File: src/rtl/alu16_pkg.sv
// rtl/alu16_pkg.sv - op encodings and sequencer states for the byte-serial 16-bit ALU
package alu16_pkg;

    localparam logic [1:0] OP_ADD16 = 2'b00;
    localparam logic [1:0] OP_INC16 = 2'b01;
    localparam logic [1:0] OP_DEC16 = 2'b10;
    localparam logic [1:0] OP_ADDSP = 2'b11;

    typedef enum logic [1:0] {
        IDLE = 2'b00,
        LO   = 2'b01,
        HI   = 2'b10,
        DONE = 2'b11
    } state_t;

    // Effective B operand: constant one for INC/DEC, sign-extended byte for ADDSP.
    function automatic logic [15:0] effective_b(input logic [1:0] op, input logic [15:0] opb);
        logic [15:0] b;
        case (op)
            OP_INC16, OP_DEC16: b = 16'h0001;
            OP_ADDSP:           b = {{8{opb[7]}}, opb[7:0]};
            default:            b = opb;
        endcase
        return b;
    endfunction

endpackage

File: src/rtl/alu16_byte_mux.sv
// rtl/alu16_byte_mux.sv - selects byte operands, carry-in and subtract mode for the shared 8-bit ALU
module alu16_byte_mux
    import alu16_pkg::*;
(
    input  logic        active,
    input  logic        sel_hi,
    input  logic [1:0]  op,
    input  logic [15:0] opa,
    input  logic [15:0] opb,
    input  logic        c_lo,
    output logic [7:0]  alu_a,
    output logic [7:0]  alu_b,
    output logic        alu_cin,
    output logic        alu_sub
);

    logic [15:0] b_eff;

    assign b_eff = effective_b(op, opb);

    // Everything is forced to zero outside the two ALU-owning states.
    always_comb begin
        alu_a   = '0;
        alu_b   = '0;
        alu_cin = 1'b0;
        alu_sub = 1'b0;
        if (active) begin
            alu_a   = sel_hi ? opa[15:8]   : opa[7:0];
            alu_b   = sel_hi ? b_eff[15:8] : b_eff[7:0];
            alu_cin = sel_hi & c_lo;
            alu_sub = (op == OP_DEC16);
        end
    end

endmodule

File: src/rtl/alu16_seq.sv
// rtl/alu16_seq.sv - 16-bit add/inc/dec/addsp sequenced as two byte passes through a shared 8-bit ALU
module alu16_seq
    import alu16_pkg::*;
(
    input  logic        CLK,
    input  logic        nRESET,
    input  logic        start,
    input  logic [1:0]  op,
    input  logic [15:0] opa,
    input  logic [15:0] opb,
    output logic        busy,
    output logic        done,
    output logic [15:0] result,
    output logic        flag_c,
    output logic        flag_h,
    output logic        flags_we,
    output logic        alu_req,
    input  logic        alu_gnt,
    output logic [7:0]  alu_a,
    output logic [7:0]  alu_b,
    output logic        alu_cin,
    output logic        alu_sub,
    input  logic [7:0]  alu_res,
    input  logic        alu_cout,
    input  logic        alu_hout
);

    state_t      state, state_nx;
    logic [1:0]  op_q;
    logic [15:0] a_q, b_q;
    logic [7:0]  res_lo;
    logic        c_lo, h_lo;

    always_ff @(posedge CLK or negedge nRESET) begin
        if (!nRESET) state <= IDLE;
        else         state <= state_nx;
    end

    always_comb begin
        state_nx = state;
        busy     = 1'b1;
        done     = 1'b0;
        alu_req  = 1'b0;
        unique case (state)
            IDLE: begin
                busy = 1'b0;
                if (start) state_nx = LO;
            end
            LO: begin
                alu_req = 1'b1;
                if (alu_gnt) state_nx = HI;
            end
            HI: begin
                alu_req = 1'b1;
                if (alu_gnt) state_nx = DONE;
            end
            DONE: begin
                done     = 1'b1;
                state_nx = IDLE;
            end
        endcase
    end

    assign flags_we = done & ((op_q == OP_ADD16) | (op_q == OP_ADDSP));

    // The high-byte capture writes straight into result/flags so they hold across the next op's LO pass.
    always_ff @(posedge CLK or negedge nRESET) begin
        if (!nRESET) begin
            op_q   <= OP_ADD16;
            a_q    <= '0;
            b_q    <= '0;
            res_lo <= '0;
            c_lo   <= 1'b0;
            h_lo   <= 1'b0;
            result <= '0;
            flag_c <= 1'b0;
            flag_h <= 1'b0;
        end else begin
            if (state == IDLE && start) begin
                op_q <= op;
                a_q  <= opa;
                b_q  <= opb;
            end
            if (state == LO && alu_gnt) begin
                res_lo <= alu_res;
                c_lo   <= alu_cout;
                h_lo   <= alu_hout;
            end
            if (state == HI && alu_gnt) begin
                result <= {alu_res, res_lo};
                flag_c <= (op_q == OP_ADDSP) ? c_lo : alu_cout;
                flag_h <= (op_q == OP_ADDSP) ? h_lo : alu_hout;
            end
        end
    end

    alu16_byte_mux u_byte_mux (
        .active  (state == LO || state == HI),
        .sel_hi  (state == HI),
        .op      (op_q),
        .opa     (a_q),
        .opb     (b_q),
        .c_lo    (c_lo),
        .alu_a   (alu_a),
        .alu_b   (alu_b),
        .alu_cin (alu_cin),
        .alu_sub (alu_sub)
    );

endmodule

File: config.mk
export PLATFORM = asap7
export DESIGN_NAME = alu16_seq
export DESIGN_NICKNAME = d
export VERILOG_FILES = /design/src/rtl/alu16_pkg.sv /design/src/rtl/alu16_byte_mux.sv /design/src/rtl/alu16_seq.sv
export SDC_FILE = /design/constraint.sdc
export NUM_CORES = 1
export LEC_CHECK = 0
export CORE_ASPECT_RATIO = 1.4
export CORE_MARGIN = 1
export CORE_UTILIZATION = 55
export CORNER = BC
export DETAILED_ROUTE_END_ITERATION = 8
export DONT_BUFFER_PORTS = 1
export PLACE_DENSITY = 0.73
export SETUP_SLACK_MARGIN = 5.0
export SYNTH_ARGS = -nofsm -noshare
export SYNTH_HDL_FRONTEND = slang
export SYNTH_SLANG_ARGS = --single-unit
File: constraint.sdc
# times in ps, capacitances in fF
create_clock -name CLK -period 410 [get_ports CLK]
set_input_delay 61.5 -clock CLK [delete_from_list [all_inputs] [get_ports CLK]]
set_output_delay 61.5 -clock CLK [all_outputs]
set_load 5 [all_outputs]
==> run summary, run 1 <==
In this run, post-CTS repair resized a total of 0 instances. After synthesis, the cell types taking the most area are DFFASRHQNx1_ASAP7_75t_R 54%, NOR2x1_ASAP7_75t_R 8.9%, AO21x1_ASAP7_75t_R 6.6%, OAI22x1_ASAP7_75t_R 4.8%, AO21x2_ASAP7_75t_R 4.5%. For this block, the routed nets add up to 771 um of wire. The number of pins exceeding their max-slew limit in the final report came out at 0. The register-to-register path setup slack came out at 175 ps. After layout, the worst setup slack is 111 ps. The slowest stage of the critical path belongs to the cell DFFASRHQNx1_ASAP7_75t_R. Summed over all nets, the half-perimeter wirelength after detailed placement is 559 um.

The via-per-instance ratio came out at 6.28. The H-tree generated during clock tree synthesis spans 3 levels. The full die area came out at 123 sq um. The count of buffer and inverter cells on the critical path came out at 1. The post-CTS clock slew at the launch and capture registers of the worst setup and hold paths is 23 ps. By area, the combinational part of the netlist is dominated by compound AO/OA/AOI/OAI gates. Traced cell by cell, the critical path runs through INVx3 -> NAND2x2 -> AOI21x1 -> AO32x1. The starting utilization of the core area came out at 56.3%. The leakage power figure came out at 20.3 nW. STA classifies the critical path endpoint as a primary output. The cell area after synthesis is 45.1 sq um. The kind of cell with the highest combined delay along the critical path is flip-flops. The M4 routed wirelength came out at 94 um. The final instance count without filler cells is 420.

The horizontal die dimension came out at 9.65 um. The DRC violation count after routing is 0. The shortest clock period the worst path allows after layout came out at 299 ps. The final layout contains 386 nets. For the pin with the worst max-slew slack, the measured transition is 234 ps. The clock reaches the later pin of the worst-skew pair after 45 ps. The number of buffers on the longest clock path came out at 2.

The async set-reset flop share out of synthesis is 100%. Summed over all failing endpoints, the final setup total negative slack is 0 ps. The total area inside the core boundary comes to 80.2 sq um.

For this run, the slowest stage of the critical path takes 72 ps. The predominant post-synthesis flop cell is DFFASRHQNx1_ASAP7_75t_R. The worst hold slack is 14.4 ps. The y dimension of the die came out at 12.7 um.

The number of I/O pins came out at 88. The maximum fanout along the worst path is 19. The fmax came out at 3.35 GHz.

The routed layout has 2,638 vias. The share of synthesized area in the top cell type comes to 53.8%. The post-synthesis share of cell area spent on full adders, half adders and majority gates is 0%. The detailed-routing wirelength on M2 is 252 um. The wire length of the first global-routing pass is 1200 um. The routability congestion estimate came out at 0.556. The count of unique library cells instantiated by Yosys came out at 27. The area share of xor/xnor cells in the synthesized design is 0.388%.

The share of synthesized area occupied by flip-flops and latches came out at 53.8%. The pre-CTS worst setup slack came out at 161 ps. Of all cell types, the one taking the most synthesized area is DFFASRHQNx1_ASAP7_75t_R. In this run the tightest slew margin relative to its limit is 26.8%.

Total power for the finished layout comes to 1.21 mW. The path type of the worst setup path is flop to primary output. The area growth from synthesis to layout is 9.79%. The final core utilization is 61.8%. In the layout the commonest cells are 64 x DFFASRHQNx1_ASAP7_75t_R, 64 x TIEHIx1_ASAP7_75t_R, 46 x NOR2x1_ASAP7_75t_R. The power per standard cell area is 24,500 nW/um^2. In the global route stage, overall resource usage came out at 7.98%. In the synthesized netlist, the number of instances is 281. Of the cells placed in the final design, the portion with a size suffix greater than 1 is 21.3%. The worst endpoint data arrival time is 237 ps.

The final hold violation count is 0. The clock root buffer is BUFx2_ASAP7_75t_R. CTS saw 64 sinks. Setup repair after global routing left no endpoint under its margin. The worst IR drop on VDD came out at 4.81 mV. The type of the worst min-delay path is input pin to flop. The tool flagged a number of max-cap violations equal to 0.

The TritonCTS clock tree is built. The total setup violations reported at the end of the flow is 0. The run finished with clean final reports.

The worst setup path is launched from a flop. The number of DRC violations after detailed-routing iteration 0 is 56. The diode insertion count for antenna repair came out at 0. The total placed cells including tap cells came out at 404.

The post-place instance area is 47.7 sq um. The complex-gate fraction of the synthesized area came out at 21.6%. The total clock buffers created by CTS came out at 9. The final instance area came out at 49.5 sq um.

Entering global routing, the biggest net connects 65 pins. The simple-gate portion of the synthesized area is 16.1%. The average wire length per cell after detail routing came out at 1.84 um.

For the worst setup path, the data required time is 349 ps. The placement row count came out at 39. Counting flops and latches in the post-synthesis netlist gives 64. The mean post-synth cell area came out at 0.161 sq um. The post-route antenna net violation count came out at 0. The worst clock skew came out at 2.71 ps. The warning count from the yosys run came out at 1. The via count of the first global-routing pass came to 2,467. The total overflow left after global routing is 0. The routed length on M3 is 351 um. The post-route fraction of the period consumed by the critical path came out at 72.9%. The detailed-routing iteration count for the pre-antenna-repair pass came out at 4. The number of buffers added on ports is 0.
worst register-to-register path: stages (launching register included):
cell                     delay (ps)
DFFASRHQNx1_ASAP7_75t_R          72
AND3x2_ASAP7_75t_R               81
BUFx6f_ASAP7_75t_R               45
AO21x2_ASAP7_75t_R               26
registers in the layout, summed over array words and instances (netlist names):
| signal | cells |
|---|---|
| a_q | 16 |
| b_q | 16 |
| c_lo | 1 |
| flag_c | 1 |
| flag_h | 1 |
| h_lo | 1 |
| op_q | 2 |
| res_lo | 8 |
| result | 16 |
| state | 2 |
cell usage after synthesis, types with 2 or more instances:
library cell             instances
BUFx6f_ASAP7_75t_R               7
AND2x2_ASAP7_75t_R              11
AND3x1_ASAP7_75t_R               2
OA21x2_ASAP7_75t_R              17
OA211x2_ASAP7_75t_R              2
AO21x2_ASAP7_75t_R              20
BUFx3_ASAP7_75t_R                4
OAI22x1_ASAP7_75t_R             15
INVx1_ASAP7_75t_R               21
NAND2x1_ASAP7_75t_R             15
DFFASRHQNx1_ASAP7_75t_R         64
BUFx12f_ASAP7_75t_R              3
OR3x1_ASAP7_75t_R                2
AO21x1_ASAP7_75t_R              34
AOI21x1_ASAP7_75t_R              3
INVx3_ASAP7_75t_R                2
NOR2x1_ASAP7_75t_R              46
BUFx2_ASAP7_75t_R                4
power breakdown:
| part | leakage [nW] | internal [mW] | switching (mW) | total (mW) |
|---|---|---|---|---|
| Combinational | 11.5 | 0.210 | 0.325 | 0.536 |
| Sequential | 7.40 | 0.400 | 0.102 | 0.502 |
| Clock | 1.35 | 0.0957 | 0.0814 | 0.177 |
final cells by class:
class / count / area (sq um)
clock inverters: 1 / 0.0729
multi-input cells: 174 / 17.2
inverters: 23 / 1.06
flip-flops and latches: 64 / 24.3
clock buffers: 14 / 1.65
tie cells: 64 / 2.80
repair buffers: 2 / 0.219
well taps: 78 / 2.27
fillers: 453 / 30.6
worst paths after layout:
check,start,endpoint,depth (start not counted)
setup / recovery,state[1],alu_b[7],4
hold / removal,alu_res[3],res_lo[3],1
setup reg to reg,state[1],a_q[8],3
hold reg to reg,flag_c,flag_c,1
max in group asynchronous,nRESET,b_q[2],1
min in group asynchronous,nRESET,result[13],1
routing by layer:
metal | up-vias | track usage, % | part of all wire [%]
M7 | - | 0 | 0
M6 | 2 | 0 | 0
M5 | 2 | 6.09 | 9.3
M4 | 65 | 4.13 | 12
M3 | 172 | 14.0 | 46
M2 | 1429 | 16.1 | 33
M1 | 968 | - | -
logic make-up after synthesis:
kind of cell | after synthesis
flops | 64
xor+xnor | 1
compound gates | 93
other cells | 1
simple gates | 80
buf+inv | 42
repair_timing:
| action | 4_1_cts | 5_1_grt |
|---|---|---|
| hold buffers | 1 | 0 |
| setup endpoints to repair | 0 | 0 |
| setup buffers | 0 | 0 |
| hold endpoints to repair | 64 | 0 |
No activity file was read; power rests on OpenSTA's default activity.
==> inputs of run 2 (changes only) <==
PLACE_DENSITY = 0.76   (was 0.73)
clock period = 270 ps   (was 410 ps; I/O delays follow)
==> run summary, run 2 (synthesis gave the netlist of run 1 again) <==
The floorplan step defined a core boundary enclosing 80.2 sq um. The worst setup path is of the flop to primary output kind. At the placement stage, the worst setup path has a slack of 58.2 ps.

The post-CTS clock slew at the launch and capture registers of the worst setup and hold paths is 24 ps. The post-route antenna net violation count is 0. The power consumption came out at 1.89 mW.

The final HPWL from detailed placement came out at 573 um. The detailed-routing iteration count for the pre-antenna-repair pass is 3. The worst register-to-register path ends at a_q[8]. The kind of capture point of the worst setup path is a primary output. The worst endpoint data arrival time is 215 ps. Across the run, the number of max-cap violations was 0. The detailed-routing wirelength on M2 came out at 273 um. The shortest clock period the worst path allows after layout came out at 255 ps. The post-route fraction of the period consumed by the critical path is 94.6%. The final hold violation count is 0. The number of pins exceeding their max-slew limit in the final report is 0. The number of sinks driven by the clock tree came out at 64. The via count of the first global-routing pass is 2,856. The fraction of layout instances using a drive strength above 1 came out at 32.8%. In the final layout, the registers with the most flip-flops are a_q: 16 flops, b_q: 16 flops, result: 16 flops. The sum of overflow across all layers after global routing is 0. The average wire length per cell after detail routing came out at 1.75 um.

The flow ran to the end, and the final reports show no timing, DRC or antenna violations. The diode insertion count for antenna repair is 0. Wire segments on M4 add up to 99 um in the final route. Adding up every negative setup slack in the final design gives 0 ps. The standard cell with the maximum stage delay on the critical path is DFFASRHQNx1_ASAP7_75t_R. The worst hold path belongs to the class input pin to flop. For hold timing, the worst endpoint is result[8]. The number of cells on the worst reg-to-reg path is 4. The kind of start point of the critical path is a flop.

In this run the power density over the cells is 35,100 nW/um^2. Setup repair after global routing left no endpoint under its margin. The data required time at the worst endpoint came out at 230 ps. For the pin with the worst max-slew slack, the measured transition is 259 ps. Measured along the x axis, the die boundary spans 9.65 um. The global routing usage summed across all routing layers came out at 8.75%.

Clock latency on the worst-skew pair, taken at its later pin, is 45 ps. The placement row count came out at 39. The worst pin sits at a relative slew slack of 19.1%. The count of vias placed by the detailed router is 2,933.

The leakage power figure is 23.1 nW. The starting utilization of the core area came out at 56.3%. The DRC violation count after routing is 0. The number of buffers on the longest clock path came out at 2. The y dimension of the die is 12.7 um.

The worst path meets setup with 14.6 ps of slack. The routed length on M3 is 414 um. The full die area came out at 123 sq um.

The filler cell count in the final layout is 426. The TritonCTS clock tree is built. The worst hold slack is 4.41 ps. The post-CTS resize count came out at 0. The number of nets at the end of the flow is 443. Pin placement for this block handled 88 I/O pins. Measured on the finished design, the core utilization comes to 67.2%. The startpoint identified for the worst hold timing path is alu_res[0]. Timing would allow up to 3.92 GHz. Wires add up to 836 um. Leaving out fill and tap cells, the most frequent cells in the layout are 64 x DFFASRHQNx1_ASAP7_75t_R, 64 x TIEHIx1_ASAP7_75t_R, 57 x BUFx2_ASAP7_75t_R.

The worst clock skew came out at 2.84 ps. Dividing the detail-routed via count by the number of cells gives 6.14. The hold path depth is 2. The wire length of the first global-routing pass came out at 1340 um. Traced cell by cell, the critical path runs through XNOR2x1 -> NAND3x1 -> OAI22x1. The pin count of the biggest net entering global routing is 65.

The total setup violations reported at the end of the flow is 0. For this run, the slowest stage of the critical path takes 67 ps. The congestion estimate from routability-driven global placement came to 0.555. IR analysis of the VDD net gives a maximum drop of 7.60 mV. TritonCTS created 9 clock buffers.

For this block, the initial DRC count from the detailed router was 91. The level count of the clock H-tree came out at 3. The register-to-register path setup slack came out at 60 ps.

In this run the critical register-to-register path is launched from state[1]. Input and output buffers added on the ports amount to 0. The maximum fanout along the worst path is 8. The synthesis-to-finish area growth is 19.4%. The clock root buffer is BUFx2_ASAP7_75t_R.
-- run 2: cell type report --
class | instances | area [sq um] | share of cell area [%]
Tap cell | 78 | 2.27 | 4.22
Clock inverter | 1 | 0.0729 | 0.135
Multi-Input combinational cell | 174 | 17.2 | 31.9
Inverter | 23 | 1.06 | 1.98
Tie cell | 64 | 2.80 | 5.20
Sequential cell | 64 | 24.3 | 45.0
Clock buffer | 15 | 1.66 | 3.09
Timing Repair Buffer | 59 | 4.53 | 8.42
-- run 2: how the worst max path moves through the flow --
stage	start	end	slack, ps
3_3_place_gp	state[1]	alu_a[1]	62
4_1_cts	state[1]	alu_a[1]	6
6_report	op_q[0]	alu_b[3]	15
5_1_grt	state[1]	alu_a[6]	6
2_1_floorplan	state[1]	alu_cin	88
3_5_place_dp	state[1]	alu_a[1]	58
-- run 2: per-stage QoR --
stage | instances | area, sq um
4_1_cts | 470 | 53.2
2_1_floorplan | 344 | 47.9
6_report | 478 | 53.9
3_5_place_dp | 409 | 48.2
5_1_grt | 478 | 53.9
3_3_place_gp | 409 | 48.2
-- run 2: repair_timing --
action,4_1_cts,5_1_grt
hold buffers,45,2
endpoints found under the setup margin,0,11
endpoints found under the hold margin,108,2
setup buffers,0,6
-- run 2: power by group --
part	internal (mW)	switching, mW	leakage [nW]
sequential	0.607	0.151	7.40
clock	0.142	0.124	1.32
combinational	0.355	0.512	14.4
total	1.10	0.787	23.1
-- run 2: worst max-delay path: cells and delay by family (launching register included) --
kind	cells	cell delay, ps
DFF	1	67
and+or+nand+nor	1	39
AOI/OAI and AO/OA	1	31
xor gates and xnor gates	1	29
-- run 2: per-layer routing --
layer | vias up | GRT usage, % | part of all wire [%]
M6 | 0 | 0 | 0
M3 | 181 | 17.2 | 50
M1 | 1084 | - | -
M5 | 0 | 3.65 | 5.9
M7 | - | 0 | 0
M4 | 58 | 4.64 | 12
M2 | 1610 | 18.0 | 33
==> inputs of run 3 (changes only) <==
CTS_BUF_LIST = BUFx4_ASAP7_75t_R BUFx8_ASAP7_75t_R   (was not set)
==> run summary, run 3 (synthesis gave the netlist of run 1 again) <==
The worst register-to-register path ends at a_q[10]. The wire length of the first global-routing pass is 1350 um. Setup repair after global routing left no endpoint under its margin. The core area came out at 80.2 sq um. The number of pins exceeding their max-slew limit in the final report came out at 0. The post-route netlist has 32.4% of its cells at a drive strength greater than 1.

For this design, the sink count on the clock tree is 64. The clock share of power came out at 14.7%. Dividing total power by cell area gives a power density of 35,400 nW/um^2. The normalized max-slew margin came out at 19.4%. The routability congestion estimate is 0.555. Wire segments on M3 add up to 415 um in the final route. After routing, the total negative slack on setup checks comes to 0 ps.

The via count of the first global-routing pass is 2,863. The final hold violation count is 0. After detailed routing, the M4 layer carries 94 um of wire. The starting utilization of the core area is 56.3%.

The TritonCTS clock tree is built. The startpoint identified for the worst hold timing path is opb[14]. The worst endpoint data arrival time came out at 213 ps. The number of DRC violations after detailed-routing iteration 0 is 101. The total clock buffers created by CTS came out at 9. In this run the deepest clock path goes through 2 buffers.

The largest registers in the layout are a_q: 16 flops, b_q: 16 flops, result: 16 flops. The global routing usage summed across all routing layers came out at 8.78%. The detailed-routing iteration count for the pre-antenna-repair pass is 3. The data required time at the worst endpoint is 230 ps. The startpoint identified for the worst register-to-register timing path is state[1]. Gates resized during post-CTS repair numbered 0. The flow ran to the end, and the final reports show no timing, DRC or antenna violations. Overall power consumption after layout is estimated at 1.91 mW.

Along the worst hold path, the cell count comes to 3. The synthesis-to-finish area growth came out at 19.3%. The max-capacitance violation count came out at 0. The worst hold path terminates at b_q[14]. For this run, design rule violations remaining after detail routing come to 0.

The pin count of the biggest net entering global routing is 65. The combined area of the multi-input logic cells came out at 17.2 sq um. The number of buffers added on ports is 0. The setup path with the least slack is of type flop to primary output.

The worst path in the final design needs a cycle of 254 ps, including I/O delays and setup. The sum of overflow across all layers after global routing is 0. Detailed placement finished with a half-perimeter wire length of 573 um. After the last flow step, the layout net total stands at 441.

Summed over all nets, the switching power comes to 786 uW. In the final routing, the length of wire on M2 measures 278 um. At the pin with the least slew margin, the transition time is 258 ps.

The internal power contribution came out at 1.12 mW. The level count of the clock H-tree came out at 3. After clock tree synthesis, the clock-pin slew on the worst setup and hold paths is 15 ps. The filler cells instantiated in the layout total 427. The full die area came out at 123 sq um. Dividing the final minimum period by the clock period gives 94.0%. After detailed routing, the number of vias per cell comes to 6.12. The count of vias placed by the detailed router is 2,912. The total placed cells including tap cells is 409.

VDD sags by at most 7.54 mV. The number of I/O pins came out at 88. The final instance count without filler cells is 476. The switching share of power is 41.2%.

The register cell area after layout is 24.3 sq um. The kind of capture point of the worst setup path is a primary output. The clock insertion delay at the later pin of the skew report came out at 45 ps. The placement row count came out at 39. The average wire length per cell after detail routing came out at 1.75 um. The worst clock skew came out at 1.80 ps. Setup slack on the worst reg-to-reg path comes out at 59 ps. The number of cells on the worst reg-to-reg path is 4.

The horizontal die dimension is 9.65 um. In this run the remaining antenna-violating nets after routing total 0. The top cell types in the final layout, fill and taps aside, are 64 x DFFASRHQNx1_ASAP7_75t_R, 64 x TIEHIx1_ASAP7_75t_R, 46 x NOR2x1_ASAP7_75t_R. The kind of start point of the critical path is a flop. The min-delay analysis places its worst path in the category input pin to flop. The fmax is 3.94 GHz. The repair_antennas step left the layout with diodes totalling 0. In this run the worst path has a maximum fanout of 8. The part of the total power dissipated in combinational logic is 45.4%. The clock root buffer is BUFx4_ASAP7_75t_R. Sequential cells account for 39.9% of the total power. In this run the static leakage power is 23.2 nW. The total setup violations reported at the end of the flow came out at 0. The floorplan step set the die height to 12.7 um. The total wire length after detailed routing is 835 um.
## run 3: cell types whose count changed in the layout (fill, tap and decap cells not counted)
cell	previous run	this run
INVx2_ASAP7_75t_R	0	1
BUFx4_ASAP7_75t_R	0	10
BUFx12_ASAP7_75t_R	1	0
BUFx2_ASAP7_75t_R	57	45
## run 3: worst max-delay path, cell delays in order (launching register included)
cell	delay (ps)
DFFASRHQNx1_ASAP7_75t_R	65
XNOR2x1_ASAP7_75t_R	29
NAND3x1_ASAP7_75t_R	39
OAI22x1_ASAP7_75t_R	31
## run 3: layout make-up
class                   count  area share, %
flip-flops and latches     64           45.1
clock buffers              14           3.20
multi-input cells         174           31.9
well taps                  78           4.23
clock inverters             2          0.244
inverters                  23           1.98
tie cells                  64           5.20
repair buffers             57           8.15
## run 3: how the worst max path moves through the flow
stage / cells after the start / to / startpoint / slack [ps]
6_report: 3 / alu_b[3] / op_q[0] / 16
3_5_place_dp: 4 / alu_a[1] / state[1] / 58
4_1_cts: 4 / alu_a[1] / state[1] / 7
5_1_grt: 3 / alu_b[5] / op_q[0] / 9
2_1_floorplan: 5 / alu_cin / state[1] / 88
3_3_place_gp: 4 / alu_a[1] / state[1] / 62
## run 3: repair_timing
item | CTS | global route
endpoints found under the setup margin | 0 | 10
hold buffers | 45 | 0
setup buffers | 0 | 6
hold endpoints to repair | 108 | 0
## run 3: layer usage
metal  GRT usage [%]  share of wire [%]  vias to the layer above
M2              18.1                 33                     1592
M5              3.48                5.6                        0
M6                 0                  0                        0
M1                 -                  -                     1080
M7                 0                  0                        -
M3              17.4                 50                      180
M4              4.64                 11                       60
## run 3: through the flow
stage	worst slack (ps)	instance area, sq um	hold WS [ps]	utilization [%]
global route	9.11	53.8	1.37	67.1
CTS	7.48	53.3	3.07	66.5
global placement	62.3	48.2	25.0	60.1
finish	16.3	53.8	3.84	67.1
floorplan	87.7	47.9	23.6	-
detailed placement	58.2	48.2	24.8	60.1
## run 3: power groups by stage
| stage | Combinational, mW | Clock [mW] | Sequential, mW |
|---|---|---|---|
| 2_1_floorplan | 0.856 | 0 | 0.731 |
| 4_1_cts | 0.843 | 0.282 | 0.767 |
| 6_report | 0.866 | 0.281 | 0.760 |
| 3_5_place_dp | 0.819 | 0 | 0.774 |
| 5_1_grt | 0.905 | 0.294 | 0.770 |
| 3_3_place_gp | 0.807 | 0 | 0.773 |
